### config.mk
export PLATFORM = ihp-sg13g2
export DESIGN_NAME = multicycle_ctrl
export DESIGN_NICKNAME = d
export VERILOG_FILES = /design/src/rtl/multicycle_ctrl.sv
export SDC_FILE = /design/constraint.sdc
export NUM_CORES = 1
export LEC_CHECK = 0
export BUFFER_PORTS_ARGS = -buffer_cell sg13g2_buf_2
export CAP_MARGIN = 0
export CORE_MARGIN = 20
export CORE_UTILIZATION = 40
export CTS_CLUSTER_SIZE = 8
export DETAILED_ROUTE_END_ITERATION = 10
export GPL_ROUTABILITY_DRIVEN = 0
export GPL_TIMING_DRIVEN = 0
export PLACE_DENSITY = 0.77
export REMOVE_ABC_BUFFERS = 1
export SYNTH_ARGS = -nofsm -noshare
export SYNTH_HDL_FRONTEND = slang
export SYNTH_SLANG_ARGS = --single-unit
### constraint.sdc
create_clock -name clk -period 1.9 [get_ports clk]
set_input_delay 0.285 -clock clk [delete_from_list [all_inputs] [get_ports clk]]
set_output_delay 0.285 -clock clk [all_outputs]
set_load 0.01 [all_outputs]
### src/rtl/multicycle_ctrl.sv
// Multicycle MIPS-subset control unit: a five-state FSM that decodes the
// latched instruction into datapath selects and counts retired instructions.
module multicycle_ctrl #(
    parameter int CNT_W = 32
) (
    input  logic             clk,
    input  logic             reset,
    input  logic [31:0]      instr,
    input  logic             IsEq,
    input  logic             DMReady,
    output logic             IRWe,
    output logic             PCWe,
    output logic             DMReq,
    output logic             WeGRF,
    output logic             WeDM,
    output logic [1:0]       RegDst,
    output logic [1:0]       WhichToReg,
    output logic             ALUSrc,
    output logic             IsSignExt,
    output logic             IsBranchType,
    output logic             IsJType,
    output logic             IsJr,
    output logic [3:0]       ALUOp,
    output logic [2:0]       State,
    output logic [CNT_W-1:0] InstrCnt
);

    typedef enum logic [2:0] {
        FETCH  = 3'd0,
        DECODE = 3'd1,
        EXEC   = 3'd2,
        MEM    = 3'd3,
        WB     = 3'd4
    } state_t;

    typedef enum logic [3:0] {
        C_ADDU, C_SUBU, C_JR, C_ORI, C_LUI, C_LW, C_SW, C_BEQ, C_J, C_JAL, C_ILLEGAL
    } iclass_t;

    state_t     state;
    state_t     next_state;
    iclass_t    iclass;
    logic [3:0] alu_op;
    logic       alu_src;
    logic       sign_ext;
    logic [CNT_W-1:0] instr_cnt;

    // Branch resolution happens in the datapath, so the equality flag and
    // the register/immediate fields are not consumed here.
    logic unused;
    assign unused = ^{IsEq, instr[25:6]};

    always_comb begin
        iclass = C_ILLEGAL;
        case (instr[31:26])
            6'h00: begin
                case (instr[5:0])
                    6'h21:   iclass = C_ADDU;
                    6'h23:   iclass = C_SUBU;
                    6'h08:   iclass = C_JR;
                    default: iclass = C_ILLEGAL;
                endcase
            end
            6'h0D:   iclass = C_ORI;
            6'h0F:   iclass = C_LUI;
            6'h23:   iclass = C_LW;
            6'h2B:   iclass = C_SW;
            6'h04:   iclass = C_BEQ;
            6'h02:   iclass = C_J;
            6'h03:   iclass = C_JAL;
            default: iclass = C_ILLEGAL;
        endcase
    end

    // ALU selects depend only on the class; EXEC, MEM and WB all reuse them.
    always_comb begin
        alu_op   = 4'd0;
        alu_src  = 1'b0;
        sign_ext = 1'b0;
        case (iclass)
            C_SUBU: alu_op = 4'd1;
            C_ORI: begin
                alu_op  = 4'd2;
                alu_src = 1'b1;
            end
            C_LUI: begin
                alu_op  = 4'd3;
                alu_src = 1'b1;
            end
            C_LW, C_SW: begin
                alu_src  = 1'b1;
                sign_ext = 1'b1;
            end
            C_BEQ:   alu_op = 4'd1;
            default: alu_op = 4'd0;
        endcase
    end

    always_ff @(posedge clk or negedge reset) begin
        if (!reset) state <= FETCH;
        else        state <= next_state;
    end

    always_comb begin
        next_state = FETCH;
        case (state)
            FETCH: next_state = DECODE;
            DECODE: begin
                case (iclass)
                    C_J, C_JR, C_ILLEGAL: next_state = FETCH;
                    C_JAL:                next_state = WB;
                    default:              next_state = EXEC;
                endcase
            end
            EXEC: begin
                case (iclass)
                    C_ADDU, C_SUBU, C_ORI, C_LUI: next_state = WB;
                    C_LW, C_SW:                   next_state = MEM;
                    default:                      next_state = FETCH;
                endcase
            end
            MEM: begin
                if (!DMReady && (iclass == C_LW || iclass == C_SW)) next_state = MEM;
                else if (iclass == C_LW)                            next_state = WB;
                else                                                next_state = FETCH;
            end
            WB:      next_state = FETCH;
            default: next_state = FETCH;
        endcase
    end

    // Reset gates every control output so nothing fires while held in FETCH.
    always_comb begin
        IRWe         = 1'b0;
        PCWe         = 1'b0;
        DMReq        = 1'b0;
        WeGRF        = 1'b0;
        WeDM         = 1'b0;
        RegDst       = 2'd0;
        WhichToReg   = 2'd0;
        ALUSrc       = 1'b0;
        IsSignExt    = 1'b0;
        IsBranchType = 1'b0;
        IsJType      = 1'b0;
        IsJr         = 1'b0;
        ALUOp        = 4'd0;
        if (reset) begin
            case (state)
                FETCH: IRWe = 1'b1;
                DECODE: begin
                    case (iclass)
                        C_J: begin
                            PCWe    = 1'b1;
                            IsJType = 1'b1;
                        end
                        C_JR: begin
                            PCWe = 1'b1;
                            IsJr = 1'b1;
                        end
                        C_ILLEGAL: PCWe = 1'b1;
                        default:   PCWe = 1'b0;
                    endcase
                end
                EXEC: begin
                    ALUOp     = alu_op;
                    ALUSrc    = alu_src;
                    IsSignExt = sign_ext;
                    if (iclass == C_BEQ) begin
                        PCWe         = 1'b1;
                        IsBranchType = 1'b1;
                    end
                end
                MEM: begin
                    DMReq     = 1'b1;
                    ALUOp     = alu_op;
                    ALUSrc    = alu_src;
                    IsSignExt = sign_ext;
                    WeDM      = (iclass == C_SW) && DMReady;
                    PCWe      = (iclass == C_SW) && DMReady;
                end
                WB: begin
                    WeGRF     = 1'b1;
                    PCWe      = 1'b1;
                    ALUOp     = alu_op;
                    ALUSrc    = alu_src;
                    IsSignExt = sign_ext;
                    case (iclass)
                        C_LW: begin
                            RegDst     = 2'd1;
                            WhichToReg = 2'd1;
                        end
                        C_ORI, C_LUI: RegDst = 2'd1;
                        C_JAL: begin
                            RegDst     = 2'd2;
                            WhichToReg = 2'd2;
                            IsJType    = 1'b1;
                        end
                        default: RegDst = 2'd0;
                    endcase
                end
                default: IRWe = 1'b0;
            endcase
        end
    end

    always_ff @(posedge clk or negedge reset) begin
        if (!reset)    instr_cnt <= '0;
        else if (PCWe) instr_cnt <= instr_cnt + CNT_W'(1);
    end

    assign State    = state;
    assign InstrCnt = instr_cnt;

endmodule

# Word level (Yosys, flattened, before mapping)
# Cells that the tools add are included.
[word_totals]
latch_bits = 0
in_bits = 36
wordCells = 84
n_memories = 0
ff_bits = 35
romBits = 0
ramBits = 0
out_inout_bits = 53
[op_classes]
div = 0
magnitude_cmp = 0
bitwise_logic = 0
shifts = 0
addsub = 1
n_reduce_logical = 14
multipliers = 0
eq_ne = 24
mux = 43
[op_table]
columns = ["operator", "n"]
rows = [
  ["32-bit by 1-bit adder with 32-bit output, second input constant", 1],
  ["4-bit one-hot mux with 8 select lines", 1],
  ["1-bit two-way mux", 25],
  ["6-bit == test, second input constant", 4],
  ["6-bit by 4-bit == test with 1-bit output, second input constant", 3],
  ["4-bit by 3-bit == test with 1-bit output, second input constant", 4],
  ["4-bit == test, second input constant", 3],
  ["6-bit by 2-bit == test with 1-bit output, second input constant", 2],
  ["3-bit one-hot mux with 2 select lines", 2],
  ["3-bit one-hot mux with 4 select lines", 1],
  ["4-bit one-hot mux with 3 select lines", 1],
  ["3-bit OR reduction", 3],
  ["4-bit by 2-bit == test with 1-bit output, second input constant", 2],
  ["2-bit two-way mux", 4],
  ["4-bit two-way mux", 2],
  ["2-bit one-hot mux with 2 select lines", 2],
  ["4-bit OR reduction", 2],
  ["3-bit by 2-bit == test with 1-bit output, second input constant", 2],
  ["6-bit by 3-bit == test with 1-bit output, second input constant", 1],
  ["6-bit logical NOT", 1],
  ["3-bit two-way mux", 2],
  ["2-bit one-hot mux with 3 select lines", 1],
  ["4-bit by 1-bit == test with 1-bit output, second input constant", 1],
  ["4-bit logical NOT", 1],
  ["other kinds (9)", 11],
]

# Longest topological paths before layout
# Gate-level depths: netlist of the first run.
[logic_depth]
depth_word = 8
ltp_mapped = 10

# Least setup slack after synthesis of the first run
# OpenSTA, ideal clock, no wires.
[synth_path]
path_kind = "in2reg"
start = "input port instr[26]"
end = "register instr_cnt[21] (netlist: InstrCnt[21])"
setup_ns = 0.123
arrival_time_ns = 1.279
path_slack_ns = 0.498
n_path_buf = 2
stages = 10
cell_sequence = "buf_8 > nor3_2 > nand3b_1 > nor3_1 > or4_1 > a21oi_2 > inv_8 > buf_8 > nand4_1 > xnor2_1"
[synth_via]
elab_chain_cells = 7
elab_cells_between_ends = 20
cone_classes = "12 x eq/ne; 5 x mux; 3 x reduce/logical"
[synth_rtl]
columns = ["item", "line_no", "text"]
rows = [
  ["from (decl)", "8", "input logic [31:0] instr,"],
  ["6-bit by 2-bit == test with 1-bit output, or another cell as far along", "55", "case (instr[31:26])"],
  ["4-bit one-hot mux with 8 select lines (*)", "55", ""],
  ["4-bit == test / 4-bit by 2-bit == test with 1-bit output (equally long branches)", "151", "case (iclass)"],
  ["3-bit OR reduction (no source line)", "--", ""],
  ["1-bit two-way mux", "151", ""],
  ["1-bit one-hot mux with 4 select lines (*)", "148", "case (state)"],
  ["1-bit two-way mux (*)", "147", "if (reset) begin"],
  ["to (signal assigned)", "208", "else if (PCWe) instr_cnt <= instr_cnt + CNT_W'(1);"],
  ["to (decl)", "46", "logic [CNT_W-1:0] instr_cnt;"],
]
# Mark *: on every way between the ends. The rest lies on a longest branch, timed or not.
# A chain may end at the register's enable or synchronous reset.

# Worst setup path after layout of the first run
[layout_path]
start = "input port instr[26]"
end = "output port PCWe"
[layout_via]
elab_chain_cells = 7
elab_cells_between_ends = 20
cone_classes = "12 x eq/ne; 5 x mux; 3 x reduce/logical"
[layout_rtl]
columns = ["item", "line_no", "text"]
rows = [
  ["6-bit by 2-bit == test with 1-bit output, or another cell as far along", "55", ""],
  ["4-bit one-hot mux with 8 select lines (*)", "55", ""],
  ["4-bit == test / 4-bit by 2-bit == test with 1-bit output (equally long branches)", "151", ""],
  ["3-bit OR reduction (no source line)", "--", ""],
  ["1-bit two-way mux", "151", ""],
  ["1-bit one-hot mux with 4 select lines (*)", "148", ""],
  ["1-bit two-way mux (*)", "147", ""],
  ["to (decl)", "12", "output logic PCWe,"],
]
# Marks and branches as above.

==> results.ini, run 1 <==
[clock_tree]
htree_levels=3
clk_latency_ns=0.22
clock_path_buffers=2
cts_tree=done
cts_sinks=35
clkSlewWorstSetupHoldPaths_ns=0.04
postCtsHoldBufs=0
root_buffer=buf_4
cts_buffers=9

[pwr]
clock_power_share_pct=19.1
p_sw_share_pct=22.0
p_leak_nw=307
vdd_drop_max_mv=4.24
internal_power_w=0.00144
power.total_w=0.00184
p_per_area_nw_per_um2=394
combPwrFrac_pct=20.0
switchingPower_w=0.000406
seq_power_share_pct=60.9

[cells_and_area]
final_cell_area_um2=4680
finish.net_count=361
utilization_pct=50.6
multi_input_area_um2=1860
fillers=556
final-seq-area_um2=1710
antennaDiodeCount=0
layout-drive-gt1-share_pct=28.4
syn_to_final_growth_pct=21.0

[setup_path]
path_depth=13
path_class=in2out
slowest_delay_ns=0.18
critPathSlowestCell=nand3b_1
cp_max_fo=8
cp-start-kind=input port
reg2reg_to=InstrCnt[10]$_DFFE_PN0P_
r2r_slack_ns=0.29
crit_top_cell=buf_2
r2r-start=State[1]$_DFF_PN0_
critical-path-top-delay-family=buffers and inverters
arrival_ns=1.51
end_kind=output port
reg2reg_depth=12
path_buf_inv=8
crit_chain=buf_2 > buf_2 > nor3_2 > nand3b_1 > buf_1 > o21ai_1 > nor2_1 > a21oi_2 > buf_8 > inv_8 > buf_4 > buf_8 > buf_2
critical_path_required_ns=1.62

[sta]
fmax_mhz=558
slew_headroom_pct=89.8
finalSetupViolations=0
skew_ns=0.00445
drv_fanout=0
hold_violations=0
period_share_pct=94.4
timing.final.crit_period_ns=1.79
tightest_slew_ns=0.256
rsz0062_at_grt=false
drv_slew=0

[die]
die_h_um=138
start_util_pct=41.8
rows=25
dieArea_um2=19100
core_um2=9250
die_x_um=138
num_io_pins=89
n_tap_cell=0

[global_routing]
grt_pass1_wl_um=12300
antenna_found_initial=0
grt_pass1_vias=2007
grt_overflow=0
grt_max_degree=9
grt_usage_pct=5.69

[worst_hold_path]
min-delay-path-class=in2async

[placed_design]
dpl-instance-area_um2=4380
dp_hpwl_um=6310
port_buffers=65

[route]
vias=1961
dr.pass1.iters=4
drtIter0Drc=129
vias_per_cell=5.98
ant_nets=0
routedWlPerCell_um=24.3
drc=0
wirelength_um=7970

[run]
maxCapViolations=0

[run_status]
status=complete, no violations

[synth]
ys_ff_latch=35
syn_avg_cell_area_um2=16.3
synth_area_um2=3870
ys_seq_area_share_pct=44.3
synth_cell_types=33
synthFlopType=dfrbpq_1
yosysWarnings=1
synthCells=237

cell families after synthesis:
group,after synthesis,share of synthesized area (%)
XOR/XNOR,32,12.0
AND/OR/NAND/NOR,122,30.1
buffers and inverters,25,7.70
other,1,0.188
AO/OA/AOI/OAI,22,5.63
flip-flops,35,44.3
metal layers:
layer | GRT usage [%] | wire length, µm | up-vias
Metal1 | - | - | 1027
Metal2 | 13.4 | 3920 | 886
Metal4 | 0 | 178 | 0
Metal3 | 9.81 | 3870 | 48
Metal5 | 0 | 0 | -
cells in the final DEF (no fill, tap or decap), types with 3 or more instances in the layout:
master	n
nor4_1	8
a21oi_1	8
nor2b_2	3
nand2_1	13
a22oi_1	4
xor2_1	7
inv_1	14
and2_1	18
nand3_1	14
buf_4	11
nand2b_1	6
buf_2	68
nand3b_1	4
nor3_1	11
nand4_1	18
buf_8	4
or2_1	3
and3_1	4
xnor2_1	25
o21ai_1	8
dfrbpq_1	35
buf_1	16
nor2_1	11
through the flow:
stage / TNS [ns] / hold WS (ns) / std cells / worst slack, ns
finish: 0 / 0.278 / 328 / 0.107
global route: 0 / 0.273 / 328 / 0.0279
CTS: 0 / 0.282 / 329 / 0.0117
detailed placement: -17.17 / 0.269 / 308 / -0.711
global placement: -0.818 / 0.270 / 289 / -0.0731
floorplan: 0 / 0.281 / 224 / 0.573
layout make-up:
class | instances | area share, %
Sequential cell | 35 | 36.6
Clock inverter | 5 | 0.582
Inverter | 11 | 1.59
Clock buffer | 9 | 2.79
Timing Repair Buffer | 90 | 18.3
Multi-Input combinational cell | 176 | 39.8
Tie cell | 2 | 0.310
repair_timing:
item                                    CTS  global route
setup buffers                             8             0
endpoints found under the setup margin   36             1
pin swaps                                 3             2
resized for setup                        13            10
power by group through the flow:
stage	clock network, W	registers (W)	logic, W
2_1_floorplan	0	0.00116	0.000119
3_3_place_gp	0	0.00116	0.000243
3_5_place_dp	0	0.00113	0.000323
4_1_cts	0.000362	0.00111	0.000354
5_1_grt	0.000386	0.00113	0.000399
6_report	0.000351	0.00112	0.000368
worst reg2reg max path: stages, from the launching register on:
cell and delay (ns):
dfrbpq_1 0.19, buf_2 0.12, nor2b_2 0.14, nand2_2 0.08
nor4_1 0.14, or4_1 0.12, a21oi_2 0.04, buf_8 0.10
inv_8 0.02, buf_4 0.10, buf_1 0.16, nand4_1 0.15
xnor2_1 0.12
Yosys cell counts, drive strengths merged (3+ instances only):
cell / n / area share [%]
nor3: 12 / 3.0
nand4: 18 / 5.1
xor2: 7 / 2.6
nand2: 15 / 2.9
nand3: 14 / 3.3
inv: 11 / 1.9
a22oi: 4 / 1.1
and3: 4 / 1.3
nor2b: 5 / 1.3
xnor2: 25 / 9.4
o21ai: 8 / 1.9
a21oi: 9 / 2.3
buf: 14 / 5.8
dfrbpq: 35 / 44
nor4: 8 / 2.3
and2: 18 / 4.2
nand2b: 6 / 1.4
nand3b: 4 / 1.3
nor2: 12 / 2.3
or2: 3 / 0.70
how the worst max path moves through the flow:
stage | endpoint | slack (ns) | startpoint
finish | PCWe | 0.11 | instr[26]
global route | PCWe | 0.03 | reset
CTS | PCWe | 0.01 | State[0]$_DFF_PN0_
detailed placement | PCWe | -0.71 | reset
global placement | PCWe | -0.07 | reset
floorplan | InstrCnt[27]$_DFFE_PN0P_ | 0.57 | InstrCnt[6]$_DFFE_PN0P_
flip-flops by register name, summed over array words and instances (netlist names):
name / flops
InstrCnt: 32
State: 3
Power figures use the tool's default switching activity.
==> run 2: changes to the inputs <==
--- a/config.mk
+++ b/config.mk
@@ -8,12 +8,13 @@
 export BUFFER_PORTS_ARGS = -buffer_cell sg13g2_buf_2
 export CAP_MARGIN = 0
 export CORE_MARGIN = 20
-export CORE_UTILIZATION = 40
+export CORE_UTILIZATION = 51
 export CTS_CLUSTER_SIZE = 8
 export DETAILED_ROUTE_END_ITERATION = 10
 export GPL_ROUTABILITY_DRIVEN = 0
 export GPL_TIMING_DRIVEN = 0
-export PLACE_DENSITY = 0.77
+export MAX_ROUTING_LAYER = Metal4
+export PLACE_DENSITY = 0.93
 export REMOVE_ABC_BUFFERS = 1
 export SYNTH_ARGS = -nofsm -noshare
 export SYNTH_HDL_FRONTEND = slang
==> run 2 against run 1 <==
Global-route usage is 4.5 points higher. Flip-flop and latch count stayed put. Worst hold slack better by 0.0016 ns. Sequential share of layout area is 0.17 points lower. Combinational power hardly changed. Design area is 0.47% higher. Critical endpoint unchanged.
==> results.ini, run 2 (synthesis results as in run 1) <==
[setup_path]
r2r_slack_ns=0.19
path_class=in2out
reg2reg_depth=12
cp_max_fo=8
end_kind=output port
critical_path_required_ns=1.62
cp-start-kind=input port
reg2reg_to=InstrCnt[16]$_DFFE_PN0P_
arrival_ns=1.58
r2r-start=State[1]$_DFF_PN0_

[pwr]
combPwrFrac_pct=20.1
switchingPower_w=0.000420
p_per_area_nw_per_um2=393
internal_power_w=0.00143
power.total_w=0.00185
seq_power_share_pct=60.7
p_sw_share_pct=22.7
vdd_drop_max_mv=2.26
p_leak_nw=184
clock_power_share_pct=19.2

[global_routing]
grt_overflow=0
grt_pass1_wl_um=13100
grt_usage_pct=10.2
grt_max_degree=9
grt_pass1_vias=1979
antenna_found_initial=0

[die]
core_um2=7220
start_util_pct=53.5
n_tap_cell=0
rows=22
num_io_pins=89
die_x_um=127
dieArea_um2=16100
die_h_um=127

[cells_and_area]
finish.net_count=363
fillers=367
syn_to_final_growth_pct=21.6
utilization_pct=65.1
layout-drive-gt1-share_pct=29.1
layout_common_cells=buf_2 (69), dfrbpq_1 (35), xnor2_1 (25)
antennaDiodeCount=0
largest_register_ffs=32
final_cell_area_um2=4700
layout_commonest_cell=buf_2

[clock_tree]
cts_tree=done
clock_path_buffers=2
postCtsHoldBufs=0
htree_levels=3
root_buffer=buf_4
cts_sinks=35
clk_latency_ns=0.22
cts_buffers=9
clkSlewWorstSetupHoldPaths_ns=0.04

[worst_hold_path]
min-delay-path-class=reg2reg
min_path_cells=1
holdPathEnd=InstrCnt[31]$_DFFE_PN0P_
hold_path.startpoint=InstrCnt[31]$_DFFE_PN0P_

[route]
dr.pass1.iters=4
drc=0
drtIter0Drc=118
routedWlPerCell_um=25.6
vias=2029
vias_per_cell=6.15
wirelength_um=8440
ant_nets=0

[placed_design]
dp_hpwl_um=6690
dp_slack_ns=-0.605
dpl-instance-area_um2=4390
port_buffers=65

[sta]
slew_headroom_pct=89.9
hold_violations=0
finalSetupViolations=0
tightest_slew_ns=0.253
fmax_mhz=536
timing.final.crit_period_ns=1.87
fin_ws_ns=0.0344
period_share_pct=98.2
skew_ns=0.00709
drv_slew=0
drv_fanout=0
whs_ns=0.280

[run]
maxCapViolations=0

[run_status]
status=complete, no violations

[run 2: power groups by stage]
stage | logic [W] | clock network (W) | registers (W)
after floorplan | 0.000119 | 0 | 0.00116
after global placement | 0.000245 | 0 | 0.00116
after CTS | 0.000335 | 0.000362 | 0.00112
after detailed placement | 0.000326 | 0 | 0.00113
final | 0.000371 | 0.000355 | 0.00112
after global routing | 0.000402 | 0.000396 | 0.00113
[run 2: per-layer routing]
metal   GRT usage [%]  up-vias  wire length, µm
Metal1              -     1028                -
Metal2           18.8      938             4260
Metal3           11.4       63             3910
Metal4              0        0              266
Metal5              -        -                0
[run 2: metrics by stage]
| step | setup TNS [ns] | std cells |
|---|---|---|
| after global placement | -0.326 | 289 |
| after CTS | 0 | 323 |
| after floorplan | 0 | 224 |
| after global routing | -0.0213 | 330 |
| after detailed placement | -14.30 | 309 |
| final | 0 | 330 |
[run 2: how the worst max path moves through the flow]
| stage | from | end | slack [ns] | depth (start not counted) |
|---|---|---|---|---|
| floorplan | InstrCnt[6]$_DFFE_PN0P_ | InstrCnt[27]$_DFFE_PN0P_ | 0.57 | 7 |
| global placement | reset | PCWe | -0.06 | 9 |
| detailed placement | reset | InstrCnt[16]$_DFFE_PN0P_ | -0.61 | 16 |
| CTS | State[1]$_DFF_PN0_ | PCWe | 0.0006 | 11 |
| global route | instr[27] | PCWe | -0.02 | 13 |
| finish | instr[27] | PCWe | 0.03 | 13 |
[run 2: area by class of cell]
| class | count | area, µm² | share of cell area [%] |
|---|---|---|---|
| Sequential cell | 35 | 1710 | 36.5 |
| Clock buffer | 9 | 131 | 2.78 |
| Inverter | 11 | 74.4 | 1.58 |
| Multi-Input combinational cell | 176 | 1890 | 40.2 |
| Clock inverter | 5 | 27.2 | 0.579 |
| Timing Repair Buffer | 92 | 849 | 18.1 |
| Tie cell | 2 | 14.5 | 0.309 |
[run 2: timing repair]
| item | CTS | global route |
|---|---|---|
| gates cloned | 0 | 0 |
| endpoints found under the setup margin | 32 | 2 |
| pin swaps | 2 | 4 |
| gates resized for setup | 10 | 13 |
| hold endpoints to repair | 0 | 0 |
| setup buffers | 2 | 7 |
[run 2: critical path: stages]
cell	delay, ns
buf_2	0.06
buf_2	0.12
nor3_2	0.13
nand3b_1	0.20
buf_1	0.11
o21ai_1	0.05
nor2_1	0.08
a21oi_2	0.11
buf_8	0.12
inv_8	0.02
buf_1	0.10
buf_4	0.11
buf_2	0.09
